The PDK used here is IHP SG13G2 with a modified .lib file: the timing, capacitance and power values were changed, while the .lef, .gds and wire RC files are unchanged. All results below are for the modified .lib, and differ from what the original PDK gives.

File: src/rtl/nth_root.sv
// Integer n-th root unit: o_root = floor(a^(1/b)) in Q16.8, found bit-serially
// MSB-first with trial^b built by repeated multiplication and early abort.
module nth_root #(
    parameter int         N     = 16,
    parameter int         M     = 32,
    parameter logic [2:0] EXECB = 3'd3,
    parameter logic [3:0] ROOT  = 4'd7
) (
    input  logic                CLK,
    input  logic                RST,
    input  logic signed [N-1:0] a,
    input  logic signed [N-1:0] b,
    input  logic [2:0]          state,
    input  logic [3:0]          opcode,
    output logic signed [M-1:0] o_root,
    output logic                error,
    output logic                done
);
    localparam int K  = (N + 1) / 2;
    localparam int KW = (K > 1) ? $clog2(K) : 1;
    localparam int PW = 2 * N;

    typedef enum logic [2:0] {
        S_IDLE, S_CHECK, S_TRIAL, S_MULT, S_CMP, S_DONE
    } st_t;

    st_t                st_q, st_d;
    logic signed [N-1:0] a_q, a_d, b_q, b_d;
    logic [K-1:0]       y_q, y_d, trial_q, trial_d;
    logic [KW-1:0]      k_q, k_d;
    logic [PW-1:0]      prod_q, prod_d;
    logic [N-1:0]       cnt_q, cnt_d;
    logic [M-1:0]       root_q, root_d;
    logic               err_q, err_d;

    logic               i_ce;
    logic [PW-1:0]      a_ext;
    logic [K-1:0]       t_new, y_nxt;

    assign i_ce  = (state == EXECB) && (opcode == ROOT);
    // Radicand is known non-negative once the iterative path is entered.
    assign a_ext = PW'($unsigned(a_q));

    always_comb begin
        st_d    = st_q;
        a_d     = a_q;
        b_d     = b_q;
        y_d     = y_q;
        k_d     = k_q;
        trial_d = trial_q;
        prod_d  = prod_q;
        cnt_d   = cnt_q;
        root_d  = root_q;
        err_d   = err_q;
        t_new   = y_q | (K'(1) << k_q);
        y_nxt   = (prod_q <= a_ext) ? trial_q : y_q;
        case (st_q)
            S_IDLE: begin
                err_d = 1'b0;
                if (i_ce) begin
                    a_d  = a;
                    b_d  = b;
                    st_d = S_CHECK;
                end
            end
            S_CHECK: begin
                st_d = S_DONE;
                if (b_q <= 0 || a_q < 0) begin
                    err_d  = 1'b1;
                    root_d = M'(32'hDEADBEEF);
                end else if (a_q == 0) begin
                    root_d = '0;
                end else if (b_q == 1) begin
                    root_d = M'({a_q, 8'b0});
                end else if (b_q >= N - 1) begin
                    // Radicand < 2^(N-1), so any degree this large yields 1.
                    root_d = M'(9'h100);
                end else begin
                    y_d  = '0;
                    k_d  = KW'(K - 1);
                    st_d = S_TRIAL;
                end
            end
            S_TRIAL: begin
                trial_d = t_new;
                prod_d  = PW'(t_new);
                cnt_d   = $unsigned(b_q) - N'(1);
                st_d    = S_MULT;
            end
            S_MULT: begin
                if (cnt_q == '0 || prod_q > a_ext) begin
                    st_d = S_CMP;
                end else begin
                    prod_d = prod_q * PW'(trial_q);
                    cnt_d  = cnt_q - N'(1);
                end
            end
            S_CMP: begin
                y_d = y_nxt;
                if (k_q == '0) begin
                    root_d = M'({y_nxt, 8'b0});
                    st_d   = S_DONE;
                end else begin
                    k_d  = k_q - KW'(1);
                    st_d = S_TRIAL;
                end
            end
            S_DONE:  st_d = S_IDLE;
            default: st_d = S_IDLE;
        endcase
    end

    always_ff @(posedge CLK) begin
        if (RST) begin
            st_q    <= S_IDLE;
            a_q     <= '0;
            b_q     <= '0;
            y_q     <= '0;
            k_q     <= '0;
            trial_q <= '0;
            prod_q  <= '0;
            cnt_q   <= '0;
            root_q  <= '0;
            err_q   <= 1'b0;
        end else begin
            st_q    <= st_d;
            a_q     <= a_d;
            b_q     <= b_d;
            y_q     <= y_d;
            k_q     <= k_d;
            trial_q <= trial_d;
            prod_q  <= prod_d;
            cnt_q   <= cnt_d;
            root_q  <= root_d;
            err_q   <= err_d;
        end
    end

    assign o_root = root_q;
    assign done   = (st_q == S_DONE);
    assign error  = (st_q == S_DONE) && err_q;
endmodule

File: config.mk
export PLATFORM = ihp-sg13g2
export DESIGN_NAME = nth_root
export DESIGN_NICKNAME = d
export VERILOG_FILES = /design/src/rtl/nth_root.sv
export SDC_FILE = /design/constraint.sdc
export NUM_CORES = 1
export LEC_CHECK = 0
export ABC_CLOCK_PERIOD_IN_PS = 5100
export BUFFER_PORTS_ARGS = -buffer_cell sg13g2_buf_2
export CAP_MARGIN = 5
export CORE_MARGIN = 22
export CORE_UTILIZATION = 60
export CTS_BUF_LIST = sg13g2_buf_8
export CTS_CLUSTER_DIAMETER = 30
export CTS_CLUSTER_SIZE = 8
export DETAILED_ROUTE_END_ITERATION = 8
export LIB_FILES = /design/modified/sg13g2_stdcell_typ_1p20V_25C.lib
export PLACE_DENSITY = 0.87
export SYNTH_ARGS = -nofsm -noshare
export SYNTH_HDL_FRONTEND = slang
export SYNTH_SLANG_ARGS = --single-unit
File: constraint.sdc
create_clock -name CLK -period 5.1 [get_ports CLK]
set_input_delay 0.255 -clock CLK [delete_from_list [all_inputs] [get_ports CLK]]
set_output_delay 0.255 -clock CLK [all_outputs]
set_load 0.005 [all_outputs]
File: ihp-sg13g2_excerpts/config.mk
# Excerpt of ihp-sg13g2/config.mk
# A value set with ?= is a default, which the design's own settings replace.
export DONT_USE_CELLS += \
sg13g2_lgcp_1 \
sg13g2_sighold \
sg13g2_slgcp_1 \
sg13g2_dfrbp_2
export MIN_ROUTING_LAYER    ?= Metal2
export MAX_ROUTING_LAYER    ?= Metal5
File: ihp-sg13g2_excerpts/tech.lef
# Excerpt of ihp-sg13g2/lef/sg13g2_tech.lef
LAYER Metal1
  TYPE ROUTING ;
  DIRECTION HORIZONTAL ;
  PITCH 0.42 ;
  WIDTH 0.16 ;
END Metal1
LAYER Metal2
  TYPE ROUTING ;
  DIRECTION VERTICAL ;
  PITCH 0.48 ;
  WIDTH 0.20 ;
END Metal2
LAYER Metal3
  TYPE ROUTING ;
  DIRECTION HORIZONTAL ;
  PITCH 0.42 ;
  WIDTH 0.20 ;
END Metal3
LAYER Metal4
  TYPE ROUTING ;
  DIRECTION VERTICAL ;
  PITCH 0.48 ;
  WIDTH 0.20 ;
END Metal4
LAYER Metal5
  TYPE ROUTING ;
  DIRECTION HORIZONTAL ;
  PITCH 0.42 ;
  WIDTH 0.20 ;
END Metal5
# Excerpt of ihp-sg13g2/lef/sg13g2_stdcell.lef
SITE CoreSite
  CLASS CORE ;
  SIZE 0.48 BY 3.78 ;
END CoreSite
File: ihp-sg13g2_excerpts/setRC.tcl
# Excerpt of ihp-sg13g2/setRC.tcl
# kohm/um and pF/um, for estimates until the routed wires are extracted.
set_layer_rc -layer Metal2 -resistance 2.53519E-03 -capacitance 1.69121E-04
set_layer_rc -layer Metal3 -resistance 1.54329E-03 -capacitance 1.82832E-04
set_layer_rc -layer Metal4 -resistance 6.31424E-04 -capacitance 1.66454E-04
set_layer_rc -layer Metal5 -resistance 6.84051E-04 -capacitance 8.57431E-05
set_wire_rc -signal -resistance 2.07259E-03 -capacitance 1.73072E-04
set_wire_rc -clock -resistance 2.48603E-03 -capacitance 1.44812E-04
File: ihp-sg13g2_excerpts/modified/cells.lib
/* modified .lib (not the original values) */
/* Excerpt of the modified library that the flow read. Cells: for some kinds of gate, the type with
   the most instances after synthesis of the first run. Some cells of the worst setup path after
   synthesis of the first run are included. Delay tables are given for some arcs of that path, cut
   to the rows and columns near its slews and loads. Of an arc's conditions, only those that set its
   delay on the path are kept. The other tables are samples, cut to their first index points.
   Everything else is left out. */
/* /design/modified/sg13g2_stdcell_typ_1p20V_25C.lib (modified) */
library (sg13g2_stdcell_typ_1p20V_25C) {
  delay_model : table_lookup;
  capacitive_load_unit (1,pf);
  leakage_power_unit : "1pW";
  time_unit : "1ns";
  voltage_unit : "1V";
  nom_voltage : 1.2;
  power_lut_template (POWER_7x7ds1) {
    variable_1 : input_transition_time;
    variable_2 : total_output_net_capacitance;
  }
  lu_table_template (TIMING_DELAY_7x7ds1) {
    variable_1 : input_net_transition;
    variable_2 : total_output_net_capacitance;
  }
  power_lut_template (passive_POWER_7x1ds1) {
    variable_1 : input_transition_time;
  }
  cell (sg13g2_a21oi_1) {
    area : 9.072;
    cell_leakage_power : 139.662;
    pin (Y) {
      direction : "output";
      function : "!((A1*A2)+B1)";
    }
    pin (A1) {
      direction : "input";
      capacitance : 0.00409893;
      rise_capacitance : 0.00406085;
      fall_capacitance : 0.00413701;
    }
    pin (A2) {
      direction : "input";
      capacitance : 0.00414731;
      rise_capacitance : 0.00421032;
      fall_capacitance : 0.0040843;
    }
    pin (B1) {
      direction : "input";
      capacitance : 0.00391447;
      rise_capacitance : 0.00401037;
      fall_capacitance : 0.00381859;
    }
  }
  cell (sg13g2_a221oi_1) {
    area : 14.5152;
    pin (Y) {
      direction : "output";
      function : "!((A1*A2)+(B1*B2)+C1)";
      timing () {
        related_pin : "A2";
        timing_sense : negative_unate;
        timing_type : combinational;
        when : "(A1 * !B1 * !B2 * !C1)";
        cell_fall (TIMING_DELAY_7x7ds1) {
          index_1 ("0.0186, 0.0966");
          index_2 ("0.001, 0.0234");
          values ( \
            "0.0518904, 0.145996", \
            "0.0830898, 0.181101" \
          );
        }
      }
    }
    pin (A1) {
      direction : "input";
      capacitance : 0.00403451;
      rise_capacitance : 0.0040001;
      fall_capacitance : 0.00406892;
    }
    pin (A2) {
      direction : "input";
      capacitance : 0.00408336;
      rise_capacitance : 0.00414903;
      fall_capacitance : 0.0040177;
    }
    pin (B1) {
      direction : "input";
      capacitance : 0.00397736;
      rise_capacitance : 0.00396605;
      fall_capacitance : 0.00398868;
    }
    pin (B2) {
      direction : "input";
      capacitance : 0.004108;
      rise_capacitance : 0.00419594;
      fall_capacitance : 0.00402008;
    }
    pin (C1) {
      direction : "input";
      capacitance : 0.00388402;
      rise_capacitance : 0.00398938;
      fall_capacitance : 0.00377866;
    }
  }
  cell (sg13g2_and2_1) {
    area : 9.072;
    cell_leakage_power : 122.473;
    pin (X) {
      direction : "output";
      function : "(A*B)";
      timing () {
        related_pin : "A";
        timing_sense : positive_unate;
        timing_type : combinational;
        cell_fall (TIMING_DELAY_7x7ds1) {
          index_1 ("0.0966, 0.174, 0.3294");
          index_2 ("0.001, 0.0234, 0.039");
          values ( \
            "0.137604, 0.225291, 0.27894", \
            "0.169605, 0.259744, 0.31371", \
            "0.214452, 0.310189, 0.364122" \
          );
        }
      }
    }
    pin (A) {
      direction : "input";
      capacitance : 0.00345788;
      rise_capacitance : 0.00346034;
      fall_capacitance : 0.00345541;
    }
    pin (B) {
      direction : "input";
      capacitance : 0.00344912;
      rise_capacitance : 0.00352172;
      fall_capacitance : 0.00337653;
    }
  }
  cell (sg13g2_buf_1) {
    area : 7.2576;
    cell_leakage_power : 113.627;
    pin (X) {
      direction : "output";
      function : "A";
    }
    pin (A) {
      direction : "input";
      capacitance : 0.00221812;
      rise_capacitance : 0.00224688;
      fall_capacitance : 0.00218937;
    }
  }
  cell (sg13g2_buf_16) {
    area : 45.36;
    pin (X) {
      direction : "output";
      function : "A";
      timing () {
        related_pin : "A";
        timing_sense : positive_unate;
        timing_type : combinational;
        cell_rise (TIMING_DELAY_7x7ds1) {
          index_1 ("0.0186, 0.0966");
          index_2 ("0.001, 0.3744");
          values ( \
            "0.0531711, 0.123445", \
            "0.0889295, 0.160337" \
          );
        }
      }
    }
    pin (A) {
      direction : "input";
      capacitance : 0.0167089;
      rise_capacitance : 0.0169891;
      fall_capacitance : 0.0164287;
    }
  }
  cell (sg13g2_dfrbpq_1) {
    area : 48.9888;
    cell_leakage_power : 479.885;
    pin (Q) {
      direction : "output";
      function : "IQ";
      timing () {
        related_pin : "CLK";
        timing_sense : non_unate;
        timing_type : rising_edge;
        cell_rise (TIMING_DELAY_7x7ds1) {
          index_1 ("0.0186, 0.0966");
          index_2 ("0.001, 0.0234");
          values ( \
            "0.159438, 0.225987", \
            "0.197761, 0.264896" \
          );
        }
      }
    }
    pin (CLK) {
      direction : "input";
      capacitance : 0.00332362;
      rise_capacitance : 0.00356322;
      fall_capacitance : 0.00304408;
      internal_power () {
        rise_power (passive_POWER_7x1ds1) {
          index_1 ("0.0186, 0.0966");
          values ( \
            "0.00950025, 0.00916803" \
          );
        }
      }
    }
    pin (D) {
      direction : "input";
      capacitance : 0.00170354;
      rise_capacitance : 0.00169144;
      fall_capacitance : 0.00171566;
    }
    pin (RESET_B) {
      direction : "input";
      capacitance : 0.00610399;
      rise_capacitance : 0.00611591;
      fall_capacitance : 0.00609406;
    }
    ff (IQ,IQN) {
      clear : "RESET_B'";
      clocked_on : "CLK";
      next_state : "D";
    }
  }
  cell (sg13g2_inv_1) {
    area : 5.4432;
    cell_leakage_power : 61.7431;
    pin (Y) {
      direction : "output";
      function : "!(A)";
      timing () {
        related_pin : "A";
        timing_sense : negative_unate;
        timing_type : combinational;
        cell_rise (TIMING_DELAY_7x7ds1) {
          index_1 ("0.0186, 0.0966");
          index_2 ("0.001, 0.0234, 0.039");
          values ( \
            "0.0172743, 0.0713134, 0.107635", \
            "0.0334601, 0.106998, 0.144767" \
          );
        }
      }
    }
    pin (A) {
      direction : "input";
      capacitance : 0.00301082;
      rise_capacitance : 0.00306516;
      fall_capacitance : 0.0029565;
    }
  }
  cell (sg13g2_mux2_1) {
    area : 18.144;
    cell_leakage_power : 268.51;
    pin (X) {
      direction : "output";
      function : "(!S*A0)+(S*A1)";
    }
    pin (A0) {
      direction : "input";
      capacitance : 0.00397619;
      rise_capacitance : 0.0040369;
      fall_capacitance : 0.00391545;
    }
    pin (A1) {
      direction : "input";
      capacitance : 0.00412499;
      rise_capacitance : 0.00418547;
      fall_capacitance : 0.00406452;
    }
    pin (S) {
      direction : "input";
      capacitance : 0.00722194;
      rise_capacitance : 0.00728812;
      fall_capacitance : 0.00715576;
    }
  }
  cell (sg13g2_mux2_2) {
    area : 19.9584;
    pin (X) {
      direction : "output";
      function : "(!S*A0)+(S*A1)";
      timing () {
        related_pin : "S";
        timing_sense : negative_unate;
        timing_type : combinational;
        when : "(A0 * !A1)";
        cell_fall (TIMING_DELAY_7x7ds1) {
          index_1 ("0.0186, 0.0966");
          index_2 ("0.001, 0.0468");
          values ( \
            "0.191952, 0.286265", \
            "0.23198, 0.326596" \
          );
        }
      }
    }
    pin (A0) {
      direction : "input";
      capacitance : 0.00396407;
      rise_capacitance : 0.00402052;
      fall_capacitance : 0.00390762;
    }
    pin (A1) {
      direction : "input";
      capacitance : 0.00411164;
      rise_capacitance : 0.00416828;
      fall_capacitance : 0.00405499;
    }
    pin (S) {
      direction : "input";
      capacitance : 0.00721032;
      rise_capacitance : 0.0072767;
      fall_capacitance : 0.00714392;
    }
  }
  cell (sg13g2_nand2_1) {
    area : 7.2576;
    cell_leakage_power : 147.867;
    pin (Y) {
      direction : "output";
      function : "!(A*B)";
      internal_power () {
        related_pin : "B";
        rise_power (POWER_7x7ds1) {
          index_1 ("0.0186, 0.0966");
          index_2 ("0.001, 0.0234");
          values ( \
            "0.00205242, 0.00220766", \
            "0.00189191, 0.00206443" \
          );
        }
      }
    }
    pin (A) {
      direction : "input";
      capacitance : 0.0032611;
      rise_capacitance : 0.00330823;
      fall_capacitance : 0.00321397;
    }
    pin (B) {
      direction : "input";
      capacitance : 0.00336528;
      rise_capacitance : 0.00349851;
      fall_capacitance : 0.00323203;
    }
  }
  cell (sg13g2_nand2_2) {
    area : 10.8864;
    pin (Y) {
      direction : "output";
      function : "!(A*B)";
      timing () {
        related_pin : "B";
        timing_sense : negative_unate;
        timing_type : combinational;
        cell_fall (TIMING_DELAY_7x7ds1) {
          index_1 ("0.0186, 0.0966");
          index_2 ("0.001, 0.0468");
          values ( \
            "0.0288442, 0.114539", \
            "0.0493257, 0.146332" \
          );
        }
      }
    }
    pin (A) {
      direction : "input";
      capacitance : 0.00631853;
      rise_capacitance : 0.00642317;
      fall_capacitance : 0.0062139;
    }
    pin (B) {
      direction : "input";
      capacitance : 0.00645584;
      rise_capacitance : 0.00672611;
      fall_capacitance : 0.00618556;
    }
  }
  cell (sg13g2_nor2_1) {
    area : 7.2576;
    cell_leakage_power : 75.4604;
    pin (Y) {
      direction : "output";
      function : "!(A+B)";
    }
    pin (A) {
      direction : "input";
      capacitance : 0.00425695;
      rise_capacitance : 0.00421705;
      fall_capacitance : 0.00429685;
    }
    pin (B) {
      direction : "input";
      capacitance : 0.00408668;
      rise_capacitance : 0.00418988;
      fall_capacitance : 0.00398348;
    }
  }
  cell (sg13g2_nor3_2) {
    area : 16.3296;
    pin (Y) {
      direction : "output";
      function : "!(A+B+C)";
      timing () {
        related_pin : "B";
        timing_sense : negative_unate;
        timing_type : combinational;
        cell_fall (TIMING_DELAY_7x7ds1) {
          index_1 ("0.0966, 0.174");
          index_2 ("0.001, 0.0468");
          values ( \
            "0.0683861, 0.162423", \
            "0.0878446, 0.208588" \
          );
        }
      }
    }
    pin (A) {
      direction : "input";
      capacitance : 0.00806357;
      rise_capacitance : 0.00797147;
      fall_capacitance : 0.00815566;
    }
    pin (B) {
      direction : "input";
      capacitance : 0.00805252;
      rise_capacitance : 0.00805021;
      fall_capacitance : 0.00805482;
    }
    pin (C) {
      direction : "input";
      capacitance : 0.00780059;
      rise_capacitance : 0.00804041;
      fall_capacitance : 0.00756076;
    }
  }
  cell (sg13g2_o21ai_1) {
    area : 9.072;
    cell_leakage_power : 163.366;
    pin (Y) {
      direction : "output";
      function : "!((A1+A2)*B1)";
      timing () {
        related_pin : "A2";
        timing_sense : negative_unate;
        timing_type : combinational;
        cell_rise (TIMING_DELAY_7x7ds1) {
          index_1 ("0.0186, 0.0966");
          index_2 ("0.001, 0.0234, 0.039");
          values ( \
            "0.0701806, 0.259637, 0.388483", \
            "0.105477, 0.30239, 0.431659" \
          );
        }
      }
    }
    pin (A1) {
      direction : "input";
      capacitance : 0.00370871;
      rise_capacitance : 0.0038106;
      fall_capacitance : 0.00360681;
    }
    pin (A2) {
      direction : "input";
      capacitance : 0.00367466;
      rise_capacitance : 0.00388029;
      fall_capacitance : 0.00346903;
    }
    pin (B1) {
      direction : "input";
      capacitance : 0.00353059;
      rise_capacitance : 0.00362958;
      fall_capacitance : 0.0034316;
    }
  }
  cell (sg13g2_or2_1) {
    area : 9.072;
    cell_leakage_power : 133.278;
    pin (X) {
      direction : "output";
      function : "(A+B)";
      timing () {
        related_pin : "A";
        timing_sense : positive_unate;
        timing_type : combinational;
        cell_rise (TIMING_DELAY_7x7ds1) {
          index_1 ("0.0186, 0.0966, 0.174");
          index_2 ("0.001, 0.0234");
          values ( \
            "0.0665127, 0.144362", \
            "0.110366, 0.188833", \
            "0.138646, 0.21814" \
          );
        }
      }
    }
    pin (A) {
      direction : "input";
      capacitance : 0.00288844;
      rise_capacitance : 0.00287738;
      fall_capacitance : 0.00289948;
    }
    pin (B) {
      direction : "input";
      capacitance : 0.00268763;
      rise_capacitance : 0.00274828;
      fall_capacitance : 0.00262697;
    }
  }
  cell (sg13g2_tiehi) {
    area : 7.2576;
    cell_leakage_power : 60.9694;
    pin (L_HI) {
      direction : "output";
      function : "1";
    }
  }
  cell (sg13g2_xnor2_1) {
    area : 14.5152;
    cell_leakage_power : 202.558;
    pin (Y) {
      direction : "output";
      function : "!(A^B)";
      timing () {
        related_pin : "A";
        timing_sense : non_unate;
        timing_type : combinational;
        cell_rise (TIMING_DELAY_7x7ds1) {
          index_1 ("0.174, 0.3294");
          index_2 ("0.001, 0.0234");
          values ( \
            "0.136685, 0.339986", \
            "0.168194, 0.407807" \
          );
        }
      }
      internal_power () {
        related_pin : "B";
        rise_power (POWER_7x7ds1) {
          index_1 ("0.0186, 0.0966");
          index_2 ("0.001, 0.0234");
          values ( \
            "0.00652282, 0.00649571", \
            "0.00624633, 0.0063756" \
          );
        }
      }
    }
    pin (A) {
      direction : "input";
      capacitance : 0.00674615;
      rise_capacitance : 0.00678598;
      fall_capacitance : 0.00670632;
    }
    pin (B) {
      direction : "input";
      capacitance : 0.00610597;
      rise_capacitance : 0.00613153;
      fall_capacitance : 0.00608041;
    }
  }
}
# results with the modified .lib
[After elaboration in Yosys (flattened, before gate mapping)]
Cells that the tools add are included.
W data, S select, Z words.
Cells by class
  shifts and indexed selects: 1
  eq/ne operators: 19
  bitwise operators: 1
  muxes and demuxes: 32
  $lt $le $gt $ge: 5
  $mul: 1
  add/sub/neg operators: 3
  reduce and logical (&&, ||, !) cells: 18
Operators with widths (number)
  $mux W32: 6
  $pmux W32 S2: 2
  $mux W8: 5
  $mux W3: 12
  $gt A32 B16 Y1: 1
  $le A32 B16 Y1: 1
  $logic_not A32 Y1: 1
  $mul A32 B8 Y32: 1
  $pmux W16 S2: 1
  $sub A16 B1 Y16 const B: 2
  $ne A2 B2 Y1 const B: 10
  $eq A16 B2 Y1 const B: 1
  $ge A16 B5 Y1 const B: 1
  $le A16 B1 Y1 const B: 1
  $logic_not A16 Y1: 1
  $lt A16 B1 Y1 const B: 1
  $mux W16: 1
  $pmux W8 S2: 1
  $pmux W3 S5: 1
  $eq A3 B2 Y1 const B: 3
  $or A8 B8 Y8: 1
  $reduce_and A2 Y1: 4
  $shl A1 B3 Y8 const A: 1
  $eq A3 B3 Y1 const B: 2
  other kinds (14): 19
Word-level totals
  input bits: 41
  word-level logic and storage cells: 90
  output and inout bits: 34
  register bits: 135

[Logic depth before layout (Yosys ltp)]
Gate-level depths: netlist of the first run.
  depth after elaboration: 6
  gate-level depth with buffers: 25
  mapped depth without buffers: 18

[Worst setup path before layout of the first run]
OpenSTA, ideal clock, no wires.
  kind: register to register
  start: register trial_q[7]
  end: register prod_q[22]
  setup slack: 1.213 ns
  cell stages (with the launch flop): 21
  data arrival time: 3.759 ns
  data required time: 4.972 ns
  path through: dfrbpq_1 buf_16 nand2_2 xor2_1 xor2_1 xnor2_1 xnor2_1 xnor2_1 xnor2_1 xor2_1 and2_1 a221oi_1 and2_1 buf_4 o21ai_1 nand4_1 a221oi_1 nor3_2 a21oi_1 mux2_2 nor2_2
On the way
  word-level cells in the longest chain between the ends: 3
RTL lines
  from (decl): RTL line 29  | logic [K-1:0] y_q, y_d, trial_q, trial_d;
  from (signal assigned): RTL line 131  | trial_q <= trial_d;
  $mul A32 B8 Y32: RTL line 94  | prod_d = prod_q * PW'(trial_q);
  $mux W32: RTL line 91  | if (cnt_q == '0 || prod_q > a_ext) begin
  $pmux W32 S2: RTL line 57  | case (st_q)
  to (signal assigned): RTL line 132  | prod_q <= prod_d;
  to (decl): RTL line 31  | logic [PW-1:0] prod_q, prod_d;
No other way between the ends. The select of a mux whose other input is x is not followed.
A chain may end at the register's enable or synchronous reset.

[Worst setup path in the final report of the first run]
  start: register trial_q[4]
  end: register prod_q[23]
Same word-level chain as after synthesis.

[Cells and area after synthesis of the first run, for the excerpt's cell types]
Instances and area
  nand2_1: number 355, area 2576.4 um^2
  a21oi_1: number 199, area 1805.3 um^2
  buf_1: number 195, area 1415.2 um^2
  xnor2_1: number 192, area 2786.9 um^2
  o21ai_1: number 163, area 1478.7 um^2
  nor2_1: number 147, area 1066.9 um^2
  dfrbpq_1: number 119, area 5829.7 um^2
  and2_1: number 66, area 598.8 um^2
  or2_1: number 44, area 399.2 um^2
  inv_1: number 39, area 212.3 um^2
  a221oi_1: number 19, area 275.8 um^2
  mux2_1: number 15, area 272.2 um^2
  buf_16: number 3, area 136.1 um^2
  nand2_2: number 3, area 32.7 um^2
  nor3_2: number 2, area 32.7 um^2
  mux2_2: number 1, area 20.0 um^2
  tiehi: number 1, area 7.3 um^2
  types not in the excerpt (18): number 466, area 5292.7 um^2
  all cells: number 2029, area 24238.7 um^2

[Slew, load and delay along the worst setup path after synthesis of the first run]
OpenSTA, ideal clock, no wires.
Start of the path
  kind: register to register
  clock arrival at the launching flip-flop: 0.0000 ns
Arc by arc
  dfrbpq_1: timing arc CLK->Q, transitions rise->rise, slew at the input 0.0000 ns, fanout 1, load 0.0170 pF, arc delay 0.1977 ns, output arrival 0.1977 ns
  buf_16: timing arc A->X, transitions rise->rise, slew at the input 0.0801 ns, fanout 10, load 0.0404 pF, arc delay 0.0889 ns, output arrival 0.2866 ns
  nand2_2: timing arc B->Y, transitions rise->fall, slew at the input 0.0254 ns, fanout 1, load 0.0068 pF, arc delay 0.0416 ns, output arrival 0.3282 ns
  xor2_1: timing arc A->X, transitions fall->rise, slew at the input 0.0292 ns, fanout 2, load 0.0124 pF, arc delay 0.1795 ns, output arrival 0.5077 ns
  xor2_1: timing arc B->X, transitions rise->rise, slew at the input 0.1792 ns, fanout 2, load 0.0103 pF, arc delay 0.2526 ns, output arrival 0.7603 ns
  xnor2_1: timing arc B->Y, transitions rise->rise, slew at the input 0.1616 ns, fanout 2, load 0.0123 pF, arc delay 0.2320 ns, output arrival 0.9923 ns
  xnor2_1: timing arc B->Y, transitions rise->rise, slew at the input 0.2036 ns, fanout 3, load 0.0142 pF, arc delay 0.2680 ns, output arrival 1.2602 ns
  xnor2_1: timing arc A->Y, transitions rise->rise, slew at the input 0.2330 ns, fanout 3, load 0.0135 pF, arc delay 0.2699 ns, output arrival 1.5301 ns
  xnor2_1: timing arc B->Y, transitions rise->rise, slew at the input 0.2191 ns, fanout 2, load 0.0124 pF, arc delay 0.2559 ns, output arrival 1.7861 ns
  xor2_1: timing arc B->X, transitions rise->rise, slew at the input 0.2187 ns, fanout 5, load 0.0222 pF, arc delay 0.3590 ns, output arrival 2.1451 ns
  and2_1: timing arc A->X, transitions rise->rise, slew at the input 0.2962 ns, fanout 1, load 0.0042 pF, arc delay 0.2346 ns, output arrival 2.3797 ns
  a221oi_1: timing arc A2->Y, transitions rise->fall, slew at the input 0.0621 ns, fanout 3, load 0.0117 pF, arc delay 0.1154 ns, output arrival 2.4952 ns
  and2_1: timing arc A->X, transitions fall->fall, slew at the input 0.1084 ns, fanout 1, load 0.0035 pF, arc delay 0.1522 ns, output arrival 2.6474 ns
  buf_4: timing arc A->X, transitions fall->fall, slew at the input 0.0381 ns, fanout 4, load 0.0144 pF, arc delay 0.0770 ns, output arrival 2.7244 ns
  o21ai_1: timing arc A2->Y, transitions fall->rise, slew at the input 0.0254 ns, fanout 3, load 0.0112 pF, arc delay 0.1602 ns, output arrival 2.8846 ns
  nand4_1: timing arc D->Y, transitions rise->fall, slew at the input 0.1791 ns, fanout 2, load 0.0081 pF, arc delay 0.1606 ns, output arrival 3.0452 ns
  a221oi_1: timing arc A2->Y, transitions fall->rise, slew at the input 0.1141 ns, fanout 1, load 0.0080 pF, arc delay 0.2040 ns, output arrival 3.2491 ns
  nor3_2: timing arc B->Y, transitions rise->fall, slew at the input 0.1604 ns, fanout 2, load 0.0102 pF, arc delay 0.1076 ns, output arrival 3.3568 ns
  a21oi_1: timing arc A2->Y, transitions fall->rise, slew at the input 0.0751 ns, fanout 1, load 0.0073 pF, arc delay 0.1064 ns, output arrival 3.4632 ns
  mux2_2: timing arc S->X, transitions rise->fall, slew at the input 0.0874 ns, fanout 1, load 0.0076 pF, arc delay 0.2410 ns, output arrival 3.7042 ns
  nor2_2: timing arc B->Y, transitions fall->rise, slew at the input 0.0529 ns, fanout 1, load 0.0017 pF, arc delay 0.0547 ns, output arrival 3.7588 ns
End of the path
  data arrival time: 3.7588 ns
  data required time: 4.9719 ns
  setup slack: 1.2130 ns

# results with the modified .lib
==> results of run 1 <==
## power by group through the flow
stage | registers [uW] | clock network [uW] | logic, uW
after floorplan | 1110 | 0 | 69.0
after global placement | 1120 | 0 | 77.6
after detailed placement | 1120 | 0 | 80.5
after CTS | 1110 | 906 | 81.4
after global routing | 1110 | 956 | 93.6
final | 1110 | 907 | 84.3
## critical path, cell delays in order (launching register included)
cell	delay, ns
dfrbpq_1	0.27
buf_1	0.18
nand2_1	0.08
xor2_1	0.27
xnor2_1	0.43
xnor2_1	0.25
xnor2_1	0.25
xnor2_1	0.31
xor2_1	0.25
xnor2_1	0.42
xnor2_1	0.35
or4_1	0.30
or4_1	0.23
a21oi_1	0.11
a221oi_1	0.16
o21ai_1	0.18
nand3_1	0.10
xnor2_1	0.16
a22oi_1	0.10
nor2_1	0.06
## sequential cells by signal, indices dropped and copies added (netlist names)
signal and count:
a_q 16, b_q 16, cnt_q 16, err_q 1, k_q 3, o_root 16
prod_q 32, st_q 3, trial_q 8, y_q 8
## final timing paths
path              slack, ns  depth (start not counted)  startpoint          to
setup reg to reg       0.50                         19  trial_q[4]  prod_q[23]
setup / recovery       0.50                         19  trial_q[4]  prod_q[23]
hold / removal         0.14                          3        b[7]      b_q[7]
hold reg to reg        0.30                          2  o_root[20]  o_root[20]
## area by class of cell
class	count	area [sq um]	area share, %
Timing Repair Buffer	208	1644	6.318
Multi-Input combinational cell	1639	16240	62.43
Clock inverter	9	48.99	0.1883
Tie cell	122	885.4	3.403
Sequential cell	119	5830	22.40
Clock buffer	49	1156	4.442
Inverter	39	212.3	0.8158
## cells in the final DEF (no fill, tap or decap)
cell      Yosys  routed
mux2_2        1       1
nand3_1      53      53
tielo         1       3
nor4_1       27      27
mux2_1       15      15
dfrbpq_1    119     119
nand3b_1     15      15
or3_1         5       5
nand2_2       3       3
or2_1        44      44
nand2b_1     35      35
a22oi_1      45      45
a221oi_1     19      19
o21ai_1     163     163
nor3_2        2       2
nand2_1     355     355
a21oi_1     199     199
and3_1       12      12
a21o_1       32      32
xnor2_1     192     192
or4_1         2       2
and2_1       66      66
buf_2        24      74
inv_1        39      48
buf_8         6      49
buf_1       195     134
nand4_1      28      28
nor2_1      147     147
nor3_1       35      35
xor2_1      100     100
nor2_2        1       1
tiehi         1     119
nor2b_1      43      43
## logic make-up after synthesis
kind of cell,Yosys count,synth area share [%]
other,2,0.05988
xor gates and xnor gates,292,17.49
muxes,16,1.205
AOI/OAI and AO/OA,458,18.38
buffers and inverters,269,8.878
and+or+nand+nor,873,29.94
DFF,119,24.05
## stage by stage
stage / hold slack [ns] / instance area (sq um) / util, % / cells / power, uW
4_1_cts: 0.1083 / 26000 / 65.92 / 2182 / 2098
2_1_floorplan: 0.2804 / 25110 / - / 2149 / 1179
6_report: 0.1358 / 26020 / 65.98 / 2185 / 2102
3_5_place_dp: 0.2912 / 24790 / 62.86 / 2124 / 1200
3_3_place_gp: 0.2850 / 24790 / 62.86 / 2124 / 1196
5_1_grt: 0.1083 / 26020 / 65.98 / 2185 / 2161
## cell usage after synthesis, types with 44 or more instances
| master | number | area, sq um |
|---|---|---|
| xor2_1 | 100 | 1452 |
| nand3_1 | 53 | 480.8 |
| nor2_1 | 147 | 1067 |
| buf_1 | 195 | 1415 |
| dfrbpq_1 | 119 | 5830 |
| nand2_1 | 355 | 2576 |
| and2_1 | 66 | 598.8 |
| xnor2_1 | 192 | 2787 |
| a21oi_1 | 199 | 1805 |
| a22oi_1 | 45 | 488.2 |
| or2_1 | 44 | 399.2 |
| o21ai_1 | 163 | 1479 |
## timing repair
item	in CTS	in global routing
endpoints found under the setup margin	0	1
hold buffers	0	0
setup buffers	0	3
## layer usage
metal	vias to the layer above	GRT usage (%)	wire (um)
Metal2	6156	27.77	25220
Metal4	7	0.1863	3131
Metal3	571	16.28	21020
Metal5	-	0	33
Metal1	6958	-	-
==> results.json, run 1 <==
{
  "run_status": "finished, violations left",
  "failed_checks": "fanout limit",
  "grt_antenna_before_repair": 0,
  "routed_via_density": 6.266,
  "floorplan.core_area_sq_um": 39440,
  "power.internal_uw": 1670,
  "finalSetupViolations": 0,
  "data_arrival_at_the_endpoint_of_the_critical_path_ns": 4.75,
  "via_count": 13690,
  "globalplace.congestion": 0.5562,
  "timing.setup.critical_path_class": "register to register",
  "final_layout_size_suffix_gt1_share_pct": 5.950,
  "hold_violations": 0,
  "clockRootBuffer": "buf_8",
  "rsz0062_at_grt": "false",
  "finalNetCount": 2219,
  "netlist-cell-type-count": 35,
  "synthesis.area_per_instance_sq_um": 11.95,
  "synth-warning-count": 1,
  "setup-tns-final_ns": 0,
  "diodes": 0,
  "critPathCaptureType": "register",
  "max-vdd-ir-drop_mv": 5.603,
  "grt.overflow.total": 0,
  "powerDensity_nw_per_um2": 80.79,
  "ys_dominant_reg_cell": "dfrbpq_1",
  "timing.max_slew.rel_slack_pct": 77.47,
  "area_growth_pct": 7.343,
  "switching_share_pct": 20.53,
  "drv.max_cap_violation_count": 0,
  "fraction_of_the_cycle_the_final_worst_path_needs_pct": 90.26,
  "worstPathRequired_ns": 5.24,
  "switching_power_uw": 431.7,
  "seq_area_frac_synth_pct": 24.05,
  "finalWirelength_mm": 49.40,
  "detail_route.first_pass.iterations": 5,
  "share_comb_of_total_power_pct": 4.0,
  "timing.final.max_slew_violations": 0,
  "initial_core_util_pct": 61.46,
  "tritoncts": "built",
  "cts.repair.resized": 0,
  "synthCells": 2029,
  "placement.setup.worst_slack_ns": 0.5074,
  "worst_pin_slew_ns": 0.5650,
  "netlist_area_sq_um": 24240,
  "io_pins": 75,
  "fin_worst_skew_ns": 0.01410,
  "fin_crit_ns": 4.603,
  "die-width_um": 245,
  "drtIter0Drc": 1098,
  "die_outline_area_sq_um": 60030,
  "grt_start_max_net_pins": 17,
  "routed_wire_length_per_instance_um": 22.61,
  "cts-buffers-inserted": 49,
  "maxClockFrequency_mhz": 217.2,
  "buffer_ports.inserted": 71,
  "drt_drc_violations_left": 0,
  "clk-insertion-delay-late_ns": 0.29,
  "clk_pin_slew_ns": 0.03,
  "cts-htree-levels": 5,
  "sequentialPowerShare_pct": 52.9,
  "clock_sinks": 119,
  "critical_path_peak_fanout": 8,
  "leakage_uw": 1.038,
  "dp_hpwl_mm": 39.57,
  "grt_pass1_wl_mm": 80.89,
  "nFillCells": 2089,
  "die_height_um": 245,
  "min_path_type": "input pin to register",
  "critPathLaunchType": "register",
  "first_global_vias": 13170,
  "post-route-worst-setup-slack_ns": 0.4965,
  "ant_nets": 0,
  "flip_flop_and_latch_count_after_synthesis": 119,
  "clockPowerShare_pct": 43.1,
  "cts-root-to-sink-buffers": 3,
  "fanout_violations": 1,
  "num_tap_cells": 0,
  "row_count": 52,
  "grtUsageTotal_pct": 10.74
}
Power figures use the tool's default switching activity.
==> run 2: changes to the inputs <==
Settings changed: ABC_AREA from default to 1, CTS_BUF_LIST sg13g2_buf_8 to default, PLACE_DENSITY 0.87 to 0.86, TNS_END_PERCENT from default to 10.
# results with the modified .lib
==> run 2 against run 1 <==
Against the previous run: the run still ends with fanout limit unresolved; total power increased by 10%; critical endpoint is now prod_q[9]; sequential share of layout area decreased by 1.1 points; setup slack improved by 1.6 ns; largest cell class unchanged; non-clock buffer count decreased by 45; worst hold slack got worse by 0.016 ns; register-to-register slack improved by 1.6 ns; global-route usage increased by 0.065 points; highest routed layer is now Metal4; critical path type unchanged.
==> results.json, run 2 <==
{
  "area_growth_pct": 7.326,
  "ff2ff_setup_slack_ns": 2.06,
  "powerDensity_nw_per_um2": 84.52,
  "drv.max_cap_violation_count": 0,
  "switching_share_pct": 19.47,
  "grtUsageTotal_pct": 10.80,
  "ant_nets": 0,
  "clk-insertion-delay-late_ns": 0.34,
  "drt_drc_violations_left": 0,
  "min_from": "RST",
  "cts-root-to-sink-buffers": 3,
  "synthCells": 2426,
  "yosys.cell_count.top_type": "inv_1",
  "yosysTopAreaCell": "dfrbpq_1",
  "share_comb_of_total_power_pct": 3.0,
  "setup-tns-final_ns": 0,
  "buffer_ports.inserted": 71,
  "cts_setup_buffers": 0,
  "clockRootBuffer": "buf_8",
  "clk_pin_slew_ns": 0.02,
  "grt_start_max_net_pins": 17,
  "grt.overflow.total": 0,
  "final_layout_size_suffix_gt1_share_pct": 12.19,
  "regToRegEndpoint": "prod_q[9]",
  "max-vdd-ir-drop_mv": 5.678,
  "largest-register": "prod_q",
  "largest_reg_flops": 32,
  "fin_worst_skew_ns": 0.006517,
  "floorplan.core_area_sq_um": 42030,
  "yosys.area_share.xor_xnor_pct": 5.400,
  "sequentialPowerShare_pct": 47.2,
  "drtIter0Drc": 959,
  "hold_violations": 0,
  "cts.hold.buffers_added": 0,
  "critPathCaptureType": "register",
  "die_outline_area_sq_um": 62650,
  "netlist.area_leader.share_pct": 22.83,
  "routed_metal4_length_mm": 4.127,
  "seq_area_frac_synth_pct": 22.83,
  "synth_compound_area_share_pct": 11.52,
  "detail_route.first_pass.iterations": 5,
  "via_count": 14450,
  "critical_path_peak_fanout": 8,
  "first_global_vias": 13480,
  "failed_checks": "fanout limit",
  "ys_dominant_reg_cell": "dfrbpq_1",
  "critPathLaunchType": "register",
  "min_path_type": "input pin to register",
  "wl_metal3_mm": 20.40,
  "layout.cells.most_common": "inv_1",
  "grt_pass1_wl_mm": 81.94,
  "timing.setup.critical_path_class": "register to register",
  "worst_pin_slew_ns": 0.2991,
  "io_pins": 75,
  "cts-buffers-inserted": 49,
  "timing.max_slew.rel_slack_pct": 88.07,
  "netlist_area_sq_um": 25540,
  "worst_path_buf_inv": 9,
  "finalNetCount": 2692,
  "dp_hpwl_mm": 41.12,
  "run_status": "finished, violations left",
  "rsz0062_at_grt": "false",
  "reg2reg_depth": 20,
  "netlist-cell-type-count": 34,
  "maxClockFrequency_mhz": 328.9,
  "die_height_um": 250.3,
  "power.internal_uw": 1864,
  "initial_core_util_pct": 60.75,
  "synth.mux.area_fraction_pct": 0,
  "fin_crit_ns": 3.041,
  "critical_path.most_common_cell": "inv_1",
  "nFillCells": 2206,
  "tritoncts": "built",
  "netlist_top_cells_area": "dfrbpq_1 (23%), nand2_1 (17%), inv_1 (13%)",
  "synthesis.area_per_instance_sq_um": 10.53,
  "totalPowerFinal_uw": 2316,
  "combinational_family_with_the_most_area_after_synthesis": "simple AND/OR/NAND/NOR gates",
  "grt_antenna_before_repair": 0,
  "post_synth_and_or_nand_nor_area_fraction_pct": 38.25,
  "diodes": 0,
  "routed_wire_length_per_instance_um": 19.04,
  "globalplace.congestion": 0.5502,
  "layout.cells.most_common_list": "inv_1 (621), nand2_1 (591), nand3_1 (186), o21ai_1 (169), nand2_2 (130)",
  "clock_sinks": 119,
  "detail_route.wirelength.metal2_mm": 26.09,
  "worst_hold_path.num_cells": 2,
  "switching_power_uw": 450.9,
  "timing.critical_path.max_delay_family": "simple AND/OR/NAND/NOR gates",
  "synth-warning-count": 1,
  "clockPowerShare_pct": 49.8,
  "worstPathRequired_ns": 5.32,
  "crit_slowest_cell": "dfrbpq_1",
  "startpoint_of_the_lowest_slack_register_to_register_path": "prod_q[10]",
  "finalSetupViolations": 0,
  "cts.repair.resized": 0,
  "routed_via_density": 5.435,
  "ys_top_cells_by_count": "inv_1 (621), nand2_1 (591), nand3_1 (186), o21ai_1 (169), nand2_2 (130)",
  "die-width_um": 250.3,
  "flip_flop_and_latch_count_after_synthesis": 119,
  "leakage_uw": 1.207,
  "path_cells": "buf_1, nand2b_1, nand4_1, inv_1, nand3_1, inv_1, nand4_1, or4_1, o21ai_1, nand2_1, inv_1, nand2_2, nand2_1, inv_1, buf_1, buf_1, buf_1, nand2_1, a21o_1, inv_1",
  "cts-htree-levels": 5,
  "finalWirelength_mm": 50.62,
  "crit_path_max_incr_delay_ns": 0.29,
  "fanout_violations": 1,
  "num_tap_cells": 0,
  "fraction_of_the_cycle_the_final_worst_path_needs_pct": 59.62,
  "row_count": 54,
  "min_delay_worst_endpoint": "st_q[0]",
  "data_arrival_at_the_endpoint_of_the_critical_path_ns": 3.26,
  "timing.final.max_slew_violations": 0
}
==> run 2: cell type report <==
type / count / area, sq um / area share (%)
sequential: 119 / 5830 / 21.27
inverter: 655 / 3656 / 13.34
tie: 122 / 885.4 / 3.231
clock buffer: 58 / 1635 / 5.965
multi-input combinational: 1541 / 14090 / 51.41
timing repair buffer: 163 / 1312 / 4.786
==> run 2: kinds of logic (layout without fill, tap and decap cells) <==
logic type             Yosys count  in the layout
XOR/XNOR                        95             95
other                            2            122
AO/OA/AOI/OAI                  289            289
buffers and inverters          764            876
AND/OR/NAND/NOR               1157           1157
flip-flops                     119            119
==> run 2: worst max-delay path by stage <==
stage / start / end / depth (start not counted)
detailed placement: trial_q[3] / prod_q[20] / 35
global route: trial_q[2] / prod_q[20] / 33
floorplan: trial_q[3] / prod_q[20] / 34
global placement: prod_q[14] / prod_q[10] / 21
finish: prod_q[10] / prod_q[9] / 20
CTS: trial_q[3] / prod_q[20] / 35
==> run 2: through the flow <==
step	worst slack, ns	hold slack [ns]	area (sq um)	instances	utilization [%]
2_1_floorplan	2.659	0.2501	26410	2546	-
3_3_place_gp	2.145	0.2599	25770	2600	61.31
3_5_place_dp	2.111	0.2623	25770	2600	61.31
4_1_cts	2.093	0.1029	27410	2658	65.20
5_1_grt	1.753	0.1048	27410	2658	65.20
6_report	2.059	0.1195	27410	2658	65.20
==> run 2: metal layers <==
metal / track usage (%) / part of all wire, % / vias up
Metal1: - / - / 7597
Metal2: 28.84 / 52 / 6209
Metal3: 15.39 / 40 / 639
Metal4: 0.5636 / 8.2 / 0
Metal5: 0 / 0 / -
==> run 2: power groups by stage <==
stage	Sequential (uW)	Clock (uW)	Combinational, uW
global route	1090	1200	77.3
CTS	1090	1150	66.8
global placement	1100	0	64.1
finish	1090	1150	70.2
floorplan	1100	0	46.3
detailed placement	1100	0	65.9
==> run 3: changes to the inputs <==
Settings changed: ABC_CLOCK_PERIOD_IN_PS 5100 to 2900.
Clock period 5.1 ns to 2.9 ns, I/O delays scaled along.
# results with the modified .lib
==> run 3 against run 2 <==
Against the previous run: the flow still finishes with violations (fanout limit); fmax is 7.4% higher; via count is 4.6% higher; routed wire length is 5.7% higher; utilization is 3.2 points higher; combinational power is 77% higher; worst hold slack worse by 0.074 ns; die area stayed put; cell area is 5.0% higher; critical path depth is 17 higher; sequential power is 76% higher; largest cell class unchanged.
==> results.json, run 3 (synthesized netlist as in run 2, its figures left out) <==
{
  "finalNetCount": 2798,
  "timing.setup.critical_path_class": "register to register",
  "run_status": "finished, violations left",
  "routed_via_density": 5.466,
  "routed_wire_length_per_instance_um": 19.35,
  "share_comb_of_total_power_pct": 3.0,
  "die-width_um": 250.3,
  "drt_drc_violations_left": 0,
  "data_arrival_at_the_endpoint_of_the_critical_path_ns": 3.06,
  "crit_path_max_incr_delay_ns": 0.22,
  "initial_core_util_pct": 60.75,
  "buffer_ports.inserted": 71,
  "final_layout_size_suffix_gt1_share_pct": 16.21,
  "worstPathRequired_ns": 3.13,
  "grt_pass1_wl_mm": 82.50,
  "die_outline_area_sq_um": 62650,
  "num_tap_cells": 0,
  "grt.overflow.total": 0,
  "first_global_vias": 13490,
  "io_pins": 75,
  "cts-htree-levels": 5,
  "fraction_of_the_cycle_the_final_worst_path_needs_pct": 97.60,
  "fin_hold_ws_ns": 0.04506,
  "fin_worst_skew_ns": 0.008470,
  "critical_path.most_common_cell": "nand2_2",
  "layout.cells.most_common_list": "inv_1 (617), nand2_1 (564), nand3_1 (186), o21ai_1 (169), nand2_2 (157)",
  "clock_sinks": 119,
  "via_count": 15110,
  "dp_hpwl_mm": 40.22,
  "totalPowerFinal_uw": 4085,
  "largest_reg_flops": 32,
  "regArea_sq_um": 5870,
  "drv.max_cap_violation_count": 0,
  "critPathLaunchType": "register",
  "critPathCaptureType": "register",
  "die_height_um": 250.3,
  "area_of_the_multi_input_gates_sq_um": 14300,
  "fanout_violations": 1,
  "area_growth_pct": 12.65,
  "clk_pin_slew_ns": 0.02,
  "clockRootBuffer": "buf_8",
  "powerDensity_nw_per_um2": 142.0,
  "layout.cells.most_common": "inv_1",
  "cts-root-to-sink-buffers": 3,
  "design_area_sq_um": 28770,
  "setup-tns-final_ns": 0,
  "finalWirelength_mm": 53.49,
  "hold_violations": 0,
  "detail_route.first_pass.iterations": 5,
  "clockPowerShare_pct": 49.9,
  "fin_crit_ns": 2.831,
  "grt_antenna_before_repair": 0,
  "globalplace.congestion": 0.5423,
  "timing.critical_path.max_delay_family": "simple AND/OR/NAND/NOR gates",
  "critical_path_peak_fanout": 7,
  "grt_start_max_net_pins": 17,
  "worst_pin_slew_ns": 0.3099,
  "nFillCells": 2049,
  "sequentialPowerShare_pct": 47.1,
  "power.internal_uw": 3280,
  "timing.final.max_slew_violations": 0,
  "ant_nets": 0,
  "rsz0062_at_grt": "true",
  "tritoncts": "built",
  "min_path_type": "input pin to register",
  "floorplan.core_area_sq_um": 42030,
  "switching_power_uw": 803.8,
  "grtUsageTotal_pct": 10.89,
  "finalSetupViolations": 0,
  "timing.max_slew.rel_slack_pct": 87.64,
  "leakage_uw": 1.165,
  "clk-insertion-delay-late_ns": 0.34,
  "switching_share_pct": 19.68,
  "failed_checks": "fanout limit",
  "largest-register": "prod_q",
  "dpl-instance-area_sq_um": 26040,
  "cts-buffers-inserted": 49,
  "diodes": 0,
  "max-vdd-ir-drop_mv": 3.060,
  "maxClockFrequency_mhz": 353.3,
  "crit_slowest_cell": "dfrbpq_2",
  "worst_path_buf_inv": 12,
  "drtIter0Drc": 1126,
  "row_count": 54
}
==> run 3: cell types whose count changed in the layout (fill, tap and decap cells not counted), moves of 6 or more <==
cell      before  now
nor2b_1       14    8
nand2_2      130  157
buf_1         92  155
buf_2         71   91
nand2_1      591  564
buf_4          9   18
nor2_1        69   55
dfrbpq_2       0   22
nor2_2         7   21
dfrbpq_1     119   97
nor2b_2        9   15
buf_8         33   47
==> run 3: power groups by stage <==
stage / clock network, uW / registers (uW) / logic [uW]
2_1_floorplan: 0 / 1940 / 81.2
3_3_place_gp: 0 / 1940 / 112
3_5_place_dp: 0 / 1940 / 115
4_1_cts: 2030 / 1920 / 117
5_1_grt: 2120 / 1920 / 137
6_report: 2040 / 1920 / 124
==> run 3: stage by stage <==
step                worst slack [ns]  cells  utilization [%]
global placement             0.08519   2617            61.94
detailed placement         -0.009309   2617            61.94
CTS                          0.01381   2676            65.87
global route                 -0.1530   2764            68.44
finish                       0.06946   2764            68.44
floorplan                     0.4595   2546                -
==> run 3: path summary, 6_finish.rpt <==
kind | from | to | slack [ns] | cells past startpoint
worst min-delay path | RST | st_q[0] | 0.05 | 2
worst min register to register | prod_q[25] | prod_q[25] | 0.27 | 2
worst max-delay path | trial_q[4] | prod_q[22] | 0.07 | 37
worst max register to register | trial_q[4] | prod_q[22] | 0.07 | 37
==> run 3: routing by layer <==
layer | vias up | track usage (%) | wire, um
Metal5 | - | 0 | 52
Metal4 | 6 | 0.8736 | 4986
Metal3 | 799 | 15.14 | 20390
Metal2 | 6502 | 29.24 | 28060
Metal1 | 7801 | - | -
==> run 3: cell type report <==
class,instances,share of cell area (%)
Multi-Input combinational cell,1541,49.72
Inverter,655,12.73
Tie cell,122,3.078
Sequential cell,119,20.40
Timing Repair Buffer,269,8.382
Clock buffer,58,5.683
==> run 3: what timing repair did <==
action                                  in CTS  in global routing
hold buffers                                 0                  0
setup buffers                                1                 88
resized for setup                            3                110
pin swaps                                    2                 90
endpoints found under the hold margin        0                  0
endpoints found under the setup margin       3                 40
